`src/rtl/mips_pkg.sv`:
```
// Shared MIPS definitions: opcode map (common with the main decoder), loader
// mnemonic codes, loader FSM encoding and the instruction-field payload.
package mips_pkg;

  localparam int unsigned WORD_W = 32;

  // Primary opcodes, bits [31:26] of the machine word
  localparam logic [5:0] OP_RTYPE = 6'h00;
  localparam logic [5:0] OP_J     = 6'h02;
  localparam logic [5:0] OP_JAL   = 6'h03;
  localparam logic [5:0] OP_BEQ   = 6'h04;
  localparam logic [5:0] OP_BNE   = 6'h05;
  localparam logic [5:0] OP_ADDI  = 6'h08;
  localparam logic [5:0] OP_SLTI  = 6'h0A;
  localparam logic [5:0] OP_ANDI  = 6'h0C;
  localparam logic [5:0] OP_ORI   = 6'h0D;
  localparam logic [5:0] OP_XORI  = 6'h0E;
  localparam logic [5:0] OP_LUI   = 6'h0F;
  localparam logic [5:0] OP_LW    = 6'h23;
  localparam logic [5:0] OP_SW    = 6'h2B;

  // Symbolic mnemonic codes on the programming port; 13..15 are illegal
  typedef enum logic [3:0] {
    MN_RTYPE = 4'd0,
    MN_J     = 4'd1,
    MN_JAL   = 4'd2,
    MN_BEQ   = 4'd3,
    MN_BNE   = 4'd4,
    MN_ADDI  = 4'd5,
    MN_SLTI  = 4'd6,
    MN_ANDI  = 4'd7,
    MN_ORI   = 4'd8,
    MN_XORI  = 4'd9,
    MN_LUI   = 4'd10,
    MN_LW    = 4'd11,
    MN_SW    = 4'd12
  } mnem_e;

  typedef enum logic [1:0] {
    ST_IDLE = 2'd0,
    ST_LOAD = 2'd1,
    ST_DONE = 2'd2,
    ST_ERR  = 2'd3
  } state_e;

  // Raw instruction fields as presented by the host
  typedef struct packed {
    logic [4:0]  rs;
    logic [4:0]  rt;
    logic [4:0]  rd;
    logic [4:0]  shamt;
    logic [5:0]  funct;
    logic [15:0] imm;
    logic [25:0] target;
  } fields_t;

endpackage

```
`src/rtl/instr_encoder.sv`:
```
// Combinational instruction encoder: symbolic mnemonic + fields -> 32-bit
// machine word. Inverse of the main decoder's opcode map.
// Ports:
//   mnem_i    mnemonic code (0..12 legal)
//   fields_i  rs/rt/rd/shamt/funct/imm/target payload
//   word_o    encoded machine word (0 when illegal)
//   illegal_o mnemonic code has no encoding
module instr_encoder
  import mips_pkg::*;
(
  input  logic [3:0]        mnem_i,
  input  fields_t           fields_i,
  output logic [WORD_W-1:0] word_o,
  output logic              illegal_o
);

  // I-type layout shared by branches, ALU-immediates and loads/stores
  function automatic logic [WORD_W-1:0] itype(input logic [5:0] op, input fields_t f);
    return {op, f.rs, f.rt, f.imm};
  endfunction

  always_comb begin
    word_o    = '0;
    illegal_o = 1'b0;
    case (mnem_i)
      MN_RTYPE: word_o = {OP_RTYPE, fields_i.rs, fields_i.rt, fields_i.rd,
                          fields_i.shamt, fields_i.funct};
      MN_J:     word_o = {OP_J, fields_i.target};
      MN_JAL:   word_o = {OP_JAL, fields_i.target};
      MN_BEQ:   word_o = itype(OP_BEQ, fields_i);
      MN_BNE:   word_o = itype(OP_BNE, fields_i);
      MN_ADDI:  word_o = itype(OP_ADDI, fields_i);
      MN_SLTI:  word_o = itype(OP_SLTI, fields_i);
      MN_ANDI:  word_o = itype(OP_ANDI, fields_i);
      MN_ORI:   word_o = itype(OP_ORI, fields_i);
      MN_XORI:  word_o = itype(OP_XORI, fields_i);
      // lui has no source register; rs is forced to zero
      MN_LUI:   word_o = {OP_LUI, 5'd0, fields_i.rt, fields_i.imm};
      MN_LW:    word_o = itype(OP_LW, fields_i);
      MN_SW:    word_o = itype(OP_SW, fields_i);
      default:  illegal_o = 1'b1;
    endcase
  end

endmodule

```
`src/rtl/imem_program_loader.sv`:
```
// Instruction-memory program loader. Accepts a stream of symbolic instruction
// field sets, encodes each into a machine word and writes it to consecutive
// word addresses starting at 0. Holds the core in reset until a load finishes
// cleanly.
// Ports:
//   clk, rst_n                    clock, async active-low reset
//   start                         pulse: begin (or restart) a load at address 0
//   in_valid/in_ready/in_last     field-set handshake, last-beat marker
//   mnem, rs, rt, rd, shamt,
//   funct, imm, target            instruction fields
//   imem_we/imem_addr/imem_wdata  instruction-memory write port (registered)
//   count                         words written in the current load
//   busy, done, err               status
//   cpu_rst_n                     active-low core reset, high only in DONE
module imem_program_loader
  import mips_pkg::*;
#(
  parameter int unsigned ADDR_W = 8
) (
  input  logic              clk,
  input  logic              rst_n,
  input  logic              start,
  input  logic              in_valid,
  output logic              in_ready,
  input  logic              in_last,
  input  logic [3:0]        mnem,
  input  logic [4:0]        rs,
  input  logic [4:0]        rt,
  input  logic [4:0]        rd,
  input  logic [4:0]        shamt,
  input  logic [5:0]        funct,
  input  logic [15:0]       imm,
  input  logic [25:0]       target,
  output logic              imem_we,
  output logic [ADDR_W-1:0] imem_addr,
  output logic [WORD_W-1:0] imem_wdata,
  output logic [ADDR_W:0]   count,
  output logic              busy,
  output logic              done,
  output logic              err,
  output logic              cpu_rst_n
);

  localparam int unsigned CNT_W = ADDR_W + 1;
  localparam logic [CNT_W-1:0] CAP = CNT_W'(1) << ADDR_W;

  state_e              state_q, state_d;
  logic [CNT_W-1:0]    count_q, count_d;
  logic                last_q, last_d;
  logic                in_ready_q, in_ready_d;
  logic                we_q, we_d;
  logic [ADDR_W-1:0]   addr_q, addr_d;
  logic [WORD_W-1:0]   wdata_q, wdata_d;
  logic                busy_q, busy_d;
  logic                done_q, done_d;
  logic                err_q, err_d;
  logic                cpu_rst_n_q, cpu_rst_n_d;

  fields_t             fields_c;
  logic [WORD_W-1:0]   word_c;
  logic                illegal_c;
  logic                accept_c;

  always_comb begin
    fields_c.rs     = rs;
    fields_c.rt     = rt;
    fields_c.rd     = rd;
    fields_c.shamt  = shamt;
    fields_c.funct  = funct;
    fields_c.imm    = imm;
    fields_c.target = target;
  end

  instr_encoder u_encoder (
    .mnem_i    (mnem),
    .fields_i  (fields_c),
    .word_o    (word_c),
    .illegal_o (illegal_c)
  );

  assign accept_c = in_valid && in_ready_q;

  // State, counter and write-port registers
  always_ff @(posedge clk or negedge rst_n) begin
    if (!rst_n) begin
      state_q     <= ST_IDLE;
      count_q     <= '0;
      last_q      <= 1'b0;
      in_ready_q  <= 1'b0;
      we_q        <= 1'b0;
      addr_q      <= '0;
      wdata_q     <= '0;
      busy_q      <= 1'b0;
      done_q      <= 1'b0;
      err_q       <= 1'b0;
      cpu_rst_n_q <= 1'b0;
    end else begin
      state_q     <= state_d;
      count_q     <= count_d;
      last_q      <= last_d;
      in_ready_q  <= in_ready_d;
      we_q        <= we_d;
      addr_q      <= addr_d;
      wdata_q     <= wdata_d;
      busy_q      <= busy_d;
      done_q      <= done_d;
      err_q       <= err_d;
      cpu_rst_n_q <= cpu_rst_n_d;
    end
  end

  // Next-state, counter and write-port logic
  always_comb begin
    state_d = state_q;
    count_d = count_q;
    last_d  = 1'b0;
    we_d    = 1'b0;
    addr_d  = addr_q;
    wdata_d = wdata_q;

    case (state_q)
      ST_IDLE, ST_DONE, ST_ERR: begin
        if (start) begin
          state_d = ST_LOAD;
          count_d = '0;
        end
      end
      ST_LOAD: begin
        if (start) begin
          // Restart; a beat handshaken this cycle is dropped
          count_d = '0;
        end else if (last_q) begin
          // Final write is on the port now; report DONE only after it
          state_d = ST_DONE;
        end else if (in_valid && (count_q == CAP)) begin
          // Memory full: a further beat is an overflow, never a wrap
          state_d = ST_ERR;
        end else if (accept_c) begin
          if (illegal_c) begin
            state_d = ST_ERR;
          end else begin
            we_d    = 1'b1;
            addr_d  = count_q[ADDR_W-1:0];
            wdata_d = word_c;
            count_d = count_q + CNT_W'(1);
            last_d  = in_last;
          end
        end
      end
      default: state_d = ST_IDLE;
    endcase

    // Status outputs follow the next state so they change on the same edge
    in_ready_d  = (state_d == ST_LOAD) && !last_d && (count_d < CAP);
    busy_d      = (state_d == ST_LOAD);
    done_d      = (state_d == ST_DONE);
    err_d       = (state_d == ST_ERR);
    cpu_rst_n_d = (state_d == ST_DONE);
  end

  assign in_ready   = in_ready_q;
  assign imem_we    = we_q;
  assign imem_addr  = addr_q;
  assign imem_wdata = wdata_q;
  assign count      = count_q;
  assign busy       = busy_q;
  assign done       = done_q;
  assign err        = err_q;
  assign cpu_rst_n  = cpu_rst_n_q;

endmodule

```
`config.mk`:
```
export PLATFORM = ihp-sg13g2
export DESIGN_NAME = imem_program_loader
export DESIGN_NICKNAME = d
export VERILOG_FILES = /design/src/rtl/mips_pkg.sv /design/src/rtl/instr_encoder.sv /design/src/rtl/imem_program_loader.sv
export SDC_FILE = /design/constraint.sdc
export NUM_CORES = 1
export LEC_CHECK = 0
export BUFFER_PORTS_ARGS = -buffer_cell sg13g2_buf_2
export CAP_MARGIN = 20
export CORE_MARGIN = 20
export CORE_UTILIZATION = 57
export DETAILED_ROUTE_END_ITERATION = 8
export PLACE_DENSITY = 0.88
export RECOVER_POWER = 50
export SYNTH_ARGS = -nofsm -noshare
export SYNTH_HDL_FRONTEND = slang
export SYNTH_HIERARCHICAL = 1
export SYNTH_SLANG_ARGS = --single-unit
```
`constraint.sdc`:
```
create_clock -name clk -period 3.3 [get_ports clk]
set_input_delay 0.825 -clock clk [delete_from_list [all_inputs] [get_ports clk]]
set_output_delay 0.825 -clock clk [all_outputs]
set_load 0.01 [all_outputs]
```
======== Yosys cells after proc, flatten, opt, wreduce, memory -nomap -nowiden ========
Cells that the tools add are included.
word-level totals
  output and inout port bits .............. 55
  register bits after elaboration ......... 57
  word-level logic and storage cells ...... 71
cells by class
  bitwise operators ....................... 3
  reduce and logical (&&, ||, !) cells .... 10
  add/sub/neg operators ................... 1
  multiplexer cells ....................... 27
  order comparisons ....................... 1
  eq/ne operators ......................... 19
operators by type and width
  cell                   number
  $pmux W32 S13          1
  $mux W9                6
  $eq A4 B4 Y1 const B   5
  $pmux W9 S2            1
  $eq A4 B3 Y1 const B   4
  $reduce_or A13 Y1      1
  $mux W1                12
  $mux W2                6
  $add A9 B1 Y9 const B  1
  $eq A9 B9 Y1 const B   1
  $lt A9 B9 Y1 const B   1
  $eq A2 B2 Y1 const B   4
  $eq A4 B2 Y1 const B   2
  $reduce_and A6 Y1      1
  $eq A2 B1 Y1 const B   2
  $eq A4 B1 Y1 const B   1
  $logic_and A1 B1 Y1    4
  $logic_not A4 Y1       1
  $pmux W2 S2            1
  $not A1 Y1             3
  $reduce_or A3 Y1       1
  $logic_not A2 Y1       1
  $logic_not A1 Y1       1

======== Logic depth before layout (Yosys ltp) ========
Gate-level depths: netlist of the first run.
  depth in word-level cells ............... 11
  mapped depth ............................ 10
  mapped depth without buffers ............ 7

======== By module ========
The synthesis of the first run kept the hierarchy.
modules (own cells, without submodules)
  module               instances  area an instance (um2)  sequential area each (um2)  cells an instance
  imem_program_loader  1          4,325.5                 2,792.4                     174
  instr_encoder        1          2,256.5                 0.0                         218

======== Worst setup path before layout of the first run ========
OpenSTA, ideal clock, no wires.
  path kind ............................... in2reg
  start ................................... input port mnem[1]
  end ..................................... register addr_q[0] (netlist: imem_addr[0])
  arrival ................................. 2,068 ps
  stages on the path ...................... 10
  library setup time ...................... 122 ps
  buffers on the path ..................... 3
  path slack .............................. 1,110 ps
  path through ............................ buf_8 > nor2_1 > buf_1 > nor2_1 > inv_1 > and4_1 > o21ai_1 > nor2_2 > buf_8 > mux2_1
between the ends
  cells in the longest elaborated chain, start to end .. 3
  elaborated cells between the ends (all ways) .. 15
RTL lines
  element                                 line                        text
  from (decl)                             imem_program_loader.sv:26   input logic [3:0] mnem,
  $eq A4 B1 Y1 (tied with other cells)    instr_encoder.sv:25         case (mnem_i)
  $reduce_or A13 Y1 (no source line) (*)  n/a
  $reduce_and A6 Y1 (no source line) (*)  n/a
  to (signal assigned)                    imem_program_loader.sv:103  addr_q <= addr_d;
  to (decl)                               imem_program_loader.sv:52   logic [ADDR_W-1:0] addr_q, addr_d;
Every way passes the cells marked *; elsewhere a longest branch is shown, timed or not.
A chain may end at the register's enable or synchronous reset.

======== Final worst setup path of the first run ========
  start ................................... input port mnem[1]
  end ..................................... register wdata_q[20] (netlist: imem_wdata[20])
between the ends
  cells in the longest elaborated chain, start to end .. 3
  elaborated cells between the ends (all ways) .. 16
RTL lines
  element                               line                        text
  $eq A4 B1 Y1 (tied with other cells)  instr_encoder.sv:25
  $reduce_or A13 Y1 (no source line)    n/a
  $reduce_and A6 Y1 (no source line)    n/a
  to (signal assigned)                  imem_program_loader.sv:104  wdata_q <= wdata_d;
  to (decl)                             imem_program_loader.sv:53   logic [WORD_W-1:0] wdata_q, wdata_d;
Parallel ways exist; a longest one is shown, timed or not.

==> impl_metrics.tcl, run 1 <==
set metrics [dict create \
    initial_core_util 0.603 \
    finalSetupTns_ns 0 \
    die_area_sq_um 21700 \
    drt-initial-drc-count 209 \
    crit_fanout 8 \
    cts_buffers 17 \
    final_common_cell "buf_2" \
    slew_headroom 0.869 \
    end_kind "register" \
    p_leak_nw 232 \
    grt.metal4_usage 0.00426 \
    busiest_layer "Metal2" \
    dp_hpwl_microns 12400 \
    drt_pass1_iterations 4 \
    clk_latency_ns 0.33 \
    grt_max_degree 17 \
    finClkSkew_ns 0.00428 \
    syn_to_final_growth_pct 22.4 \
    wire_per_inst_microns 26.6 \
    violations "fanout limit" \
    clock-root-buffer "buf_4" \
    cp.arrival_ns 2.56 \
    synth_area_per_cell_sq_um 16.8 \
    cp-start-kind "input pin" \
    placedCellCount 537 \
    ys_seq_area_frac 0.424 \
    cts_resized 0 \
    rows 27 \
    clockBufferDepth 2 \
    use_metal3 0.137 \
    critPathRequiredTime_ns 3.51 \
    worst_pin_slew_ns 0.328 \
    fin_crit_sh 0.713 \
    cap_violations 0 \
    rsz0062_at_grt "false" \
    final.fill_count 514 \
    portBuffers 131 \
    multi_input_area_sq_um 3220 \
    wl_microns 14900 \
    cts.sinks 57 \
    metal2_usage 0.257 \
    num_vias 3385 \
    finalHoldViolCount 0 \
    place_ws_ns 0.616 \
    worstSetupPathType "in2reg" \
    overflow 0 \
    drv_slew 0 \
    synth_warnings 4 \
    fmax_mhz 425 \
    cts_setup_buffers 0 \
    whs_ns 0.316 \
    vias_per_cell 6.03 \
    drcViolationCount 0 \
    syn_inst 392 \
    p_per_area_nw_per_um2 266 \
    cts_tree "done" \
    mappedNetlistArea_sq_um 6580 \
    grt_pass1_vias 3456 \
    ioPinCount 132 \
    finalSetupViolations 0 \
    final_cell_mix "buf_2, buf_1, dfrbpq_1, mux2_1, nand3b_1" \
    hold_buffers 0 \
    status "finished, violations left" \
    drtAntennaViolNets 0 \
    fin_ws_ns 0.947 \
    grt_antenna_before_repair 0 \
    gp_congestion 0.563 \
    nNetsFinal 633 \
    h-tree-depth 4 \
    grt_util_all_layers 0.0958 \
    core-area_sq_um 10900 \
    die_h_microns 147 \
    synth_seq_cells 57 \
    syn_nets 469 \
    die_w_microns 147 \
    ir_drop_v 0.00263 \
    nWellTaps 0 \
    synth_flop_cell "dfrbpq_1" \
    drive_gt1_frac 0.223 \
    diodes 0 \
    fin_cells 561 \
    grt_pass1_wl_microns 23100 \
    min_period_ns 2.35 \
    min_path_type "reg2reg" \
    fanout_violations 1 \
    path_clk_slew_ns 0.03 \
    regArea_sq_um 2790 \
    ys_types 35 \
]
## final timing paths
check | end | slack [ns] | cells after the start | startpoint
worst max-delay path | imem_wdata[20] | 0.95 | 10 | mnem[1]
worst min-delay path | imem_addr[3] | 0.32 | 1 | imem_addr[3]
worst max register to register | imem_wdata[20] | 1.56 | 7 | state_q[1]
worst min register to register | imem_addr[3] | 0.32 | 1 | imem_addr[3]
max in group asynchronous | imem_addr[7] | 1.76 | 4 | rst_n
min in group asynchronous | imem_wdata[24] | 0.77 | 1 | rst_n
## area by class of cell
cell class | count | share of cell area
tie | 1 | 0.000900
inverter | 24 | 0.0162
multi-input combinational | 275 | 0.399
clock inverter | 7 | 0.00473
sequential | 57 | 0.346
timing repair buffer | 180 | 0.184
clock buffer | 17 | 0.0486
## cell families after synthesis
kind of cell / Yosys count / synth area share
other cells: 1 / 0.00110
simple gates: 167 / 0.253
flops: 57 / 0.424
compound gates: 59 / 0.102
xor+xnor: 4 / 0.00882
mux: 45 / 0.125
buf+inv: 59 / 0.0863
## synth_stat cells (2+ instances only)
library cell	number	area (sq um)
or2_1	3	27.2
nand2b_1	6	54.4
mux2_2	2	39.9
nand3b_1	37	470
nand3_1	20	181
nor2_2	3	32.7
inv_1	24	131
buf_8	8	189
a22oi_1	16	174
o21ai_1	14	127
a21oi_1	8	72.6
xor2_1	3	43.5
mux2_1	43	780
buf_2	9	81.6
nand2_1	21	152
nor4_1	2	21.8
buf_1	13	94.3
nand4_1	13	142
buf_4	5	72.6
or3_2	2	29.0
nor2b_1	29	263
nor2_1	11	79.8
a221oi_1	17	247
and2_1	11	99.8
nor3_1	3	27.2
dfrbpq_1	57	2790
a21o_1	4	50.8
## critical path, stage by stage
cell and delay, ns:
buf_1 0.07, nor2_1 0.21, nor2_1 0.12, inv_1 0.06, and4_1 0.19, o21ai_1 0.18, nor2_2 0.19, buf_1 0.24
buf_1 0.26, mux2_1 0.21
## sequential cells by signal (all words and copies together), names as in the netlist
register,flops
state_q,2
cpu_rst_n,1
imem_wdata,32
err,1
in_ready,1
busy,1
last_q,1
imem_we,1
count,9
imem_addr,8
## report_power, final
| part | internal, W | switching (W) |
|---|---|---|
| clock network | 0.000371 | 0.000199 |
| logic | 0.000205 | 0.000190 |
| registers | 0.00113 | 0.0000541 |
| total | 0.00170 | 0.000443 |
## routing by layer
| layer | vias to the layer above | wire length, microns | part of all wire |
|---|---|---|---|
| Metal1 | 1773 | - | - |
| Metal2 | 1507 | 8330 | 0.56 |
| Metal3 | 105 | 6010 | 0.40 |
| Metal4 | 0 | 569 | 0.038 |
| Metal5 | - | 0 | 0 |
## stage by stage
step,instance area (sq um),power [W],utilization
floorplan,6580,0.00140,-
global placement,7690,0.00159,0.704
detailed placement,7690,0.00160,0.704
CTS,8120,0.00218,0.743
global route,8060,0.00223,0.738
finish,8060,0.00215,0.738
Power figures use the tool's default switching activity.
==> inputs of run 2 (changes only) <==
Settings changed: CORE_UTILIZATION 57 to 48, PLACE_DENSITY 0.88 to 0.79.
Clock period 3.3 ns to 2.1 ns, I/O delays scaled along.
==> impl_metrics.tcl, run 2 (same netlist as run 1, synthesis figures left out) <==
set metrics [dict create \
    cpMostUsedCell "nor2_1" \
    final_cell_mix "buf_2, buf_1, dfrbpq_1, mux2_1, nand3b_1" \
    fanout_violations 1 \
    slew_headroom 0.848 \
    finClkSkew_ns 0.00756 \
    vias_per_cell 6.14 \
    regArea_sq_um 2790 \
    gp_congestion 0.555 \
    drt_pass1_iterations 4 \
    drive_gt1_frac 0.239 \
    grt_max_degree 17 \
    use_metal3 0.128 \
    min_path_type "reg2reg" \
    violations "fanout limit" \
    cts_tree "done" \
    metal2_usage 0.231 \
    cp-start-kind "input pin" \
    hold_buffers 0 \
    cts.sinks 57 \
    die_w_microns 157 \
    fmax_mhz 591 \
    drv_slew 0 \
    initial_core_util 0.498 \
    cts_resized 0 \
    wl_metal3_microns 6430 \
    grt_util_all_layers 0.0867 \
    drtAntennaViolNets 0 \
    nWellTaps 0 \
    crit_family "simple AND/OR/NAND/NOR gates" \
    num_vias 3461 \
    cap_violations 0 \
    slowest_delay_ns 0.20 \
    end_kind "register" \
    diodes 0 \
    drcViolationCount 0 \
    clockBufferDepth 2 \
    critPathRequiredTime_ns 2.31 \
    hp-start "imem_addr[4]" \
    grt.metal4_usage 0 \
    p_leak_nw 368 \
    h-tree-depth 4 \
    fin_crit_sh 0.806 \
    rows 30 \
    nNetsFinal 636 \
    cp.arrival_ns 1.90 \
    core-area_sq_um 13200 \
    min_period_ns 1.69 \
    whs_ns 0.315 \
    grt_pass1_vias 3483 \
    ioPinCount 132 \
    cts_setup_buffers 0 \
    overflow 0 \
    finalHoldViolCount 0 \
    status "finished, violations left" \
    die_area_sq_um 24700 \
    finalSetupTns_ns 0 \
    grt_antenna_before_repair 0 \
    syn_to_final_growth_pct 23.3 \
    wire_per_inst_microns 27.3 \
    final_common_cell "buf_2" \
    busiest_layer "Metal2" \
    rsz0062_at_grt "false" \
    wirelength_metal2_microns 8410 \
    dp_hpwl_microns 12600 \
    wl_microns 15400 \
    portBuffers 131 \
    clk_latency_ns 0.33 \
    crit_chain "buf_2 > nor2_1 > nor2_1 > inv_1 > and4_1 > o21ai_1 > nor2_2 > buf_8 > buf_1 > mux2_1" \
    clock-root-buffer "buf_4" \
    die_h_microns 157 \
    ir_drop_v 0.00477 \
    reg2reg_from "state_q[1]" \
    critPathBufInv 4 \
    finalSetupViolations 0 \
    grt_pass1_wl_microns 23700 \
    worst_pin_slew_ns 0.381 \
    wl_metal4_microns 551 \
    drt-initial-drc-count 188 \
    startpoint "mnem[1]" \
    path_clk_slew_ns 0.03 \
    final.fill_count 717 \
    largest_reg_flops 32 \
    cts_buffers 17 \
    multi_input_area_sq_um 3220 \
    crit_path_top_delay_cell "mux2_1" \
    crit_fanout 8 \
    p_per_area_nw_per_um2 418 \
    worstSetupPathType "in2reg" \
]
==> run 2: cell types whose count changed in the layout (fill, tap and decap cells not counted), sizes merged <==
cell	delta
buf	+3
==> run 2: power by group <==
group | internal, W | switching, W
clock network | 0.000582 | 0.000324
registers | 0.00177 | 0.0000892
logic | 0.000333 | 0.000291
total | 0.00269 | 0.000704
==> run 2: per-layer routing <==
layer / vias up / part of all wire
Metal1: 1781 / -
Metal2: 1574 / 0.55
Metal3: 106 / 0.42
Metal4: 0 / 0.036
Metal5: - / 0
==> run 2: path summary, 6_finish.rpt <==
path                                   to  slack [ns]  cells past startpoint
setup / recovery           imem_wdata[10]        0.41                     10
min in group asynchronous  imem_wdata[27]        0.63                      2
hold reg to reg              imem_addr[4]        0.32                      1
hold / removal               imem_addr[4]        0.32                      1
setup reg to reg           imem_wdata[10]        0.64                      7
max in group asynchronous  imem_wdata[11]        1.11                      3
==> run 2: worst register-to-register path, delay by kind of cell (launching register included) <==
family	cells	stage delay (ns)
and+or+nand+nor	3	0.51
buffers and inverters	2	0.32
DFF	1	0.22
muxes	1	0.20
AOI/OAI and AO/OA	1	0.09
==> run 2: layout make-up <==
type                    instances  share of cell area
flip-flops and latches         57               0.344
multi-input cells             275               0.396
tie cells                       1            0.000894
inverters                      24              0.0161
repair buffers                183               0.190
clock buffers                  17              0.0483
clock inverters                 7             0.00470
==> run 2: through the flow <==
stage	worst slack [ns]	cell area, sq um	std cells	util	power, W
6_report	0.408	8110	564	0.613	0.00339
5_1_grt	0.274	8110	564	0.613	0.00353
4_1_cts	0.389	8160	564	0.617	0.00344
3_5_place_dp	0.0539	7730	540	0.584	0.00253
3_3_place_gp	0.128	7730	540	0.584	0.00251
2_1_floorplan	0.210	6580	392	-	0.00220
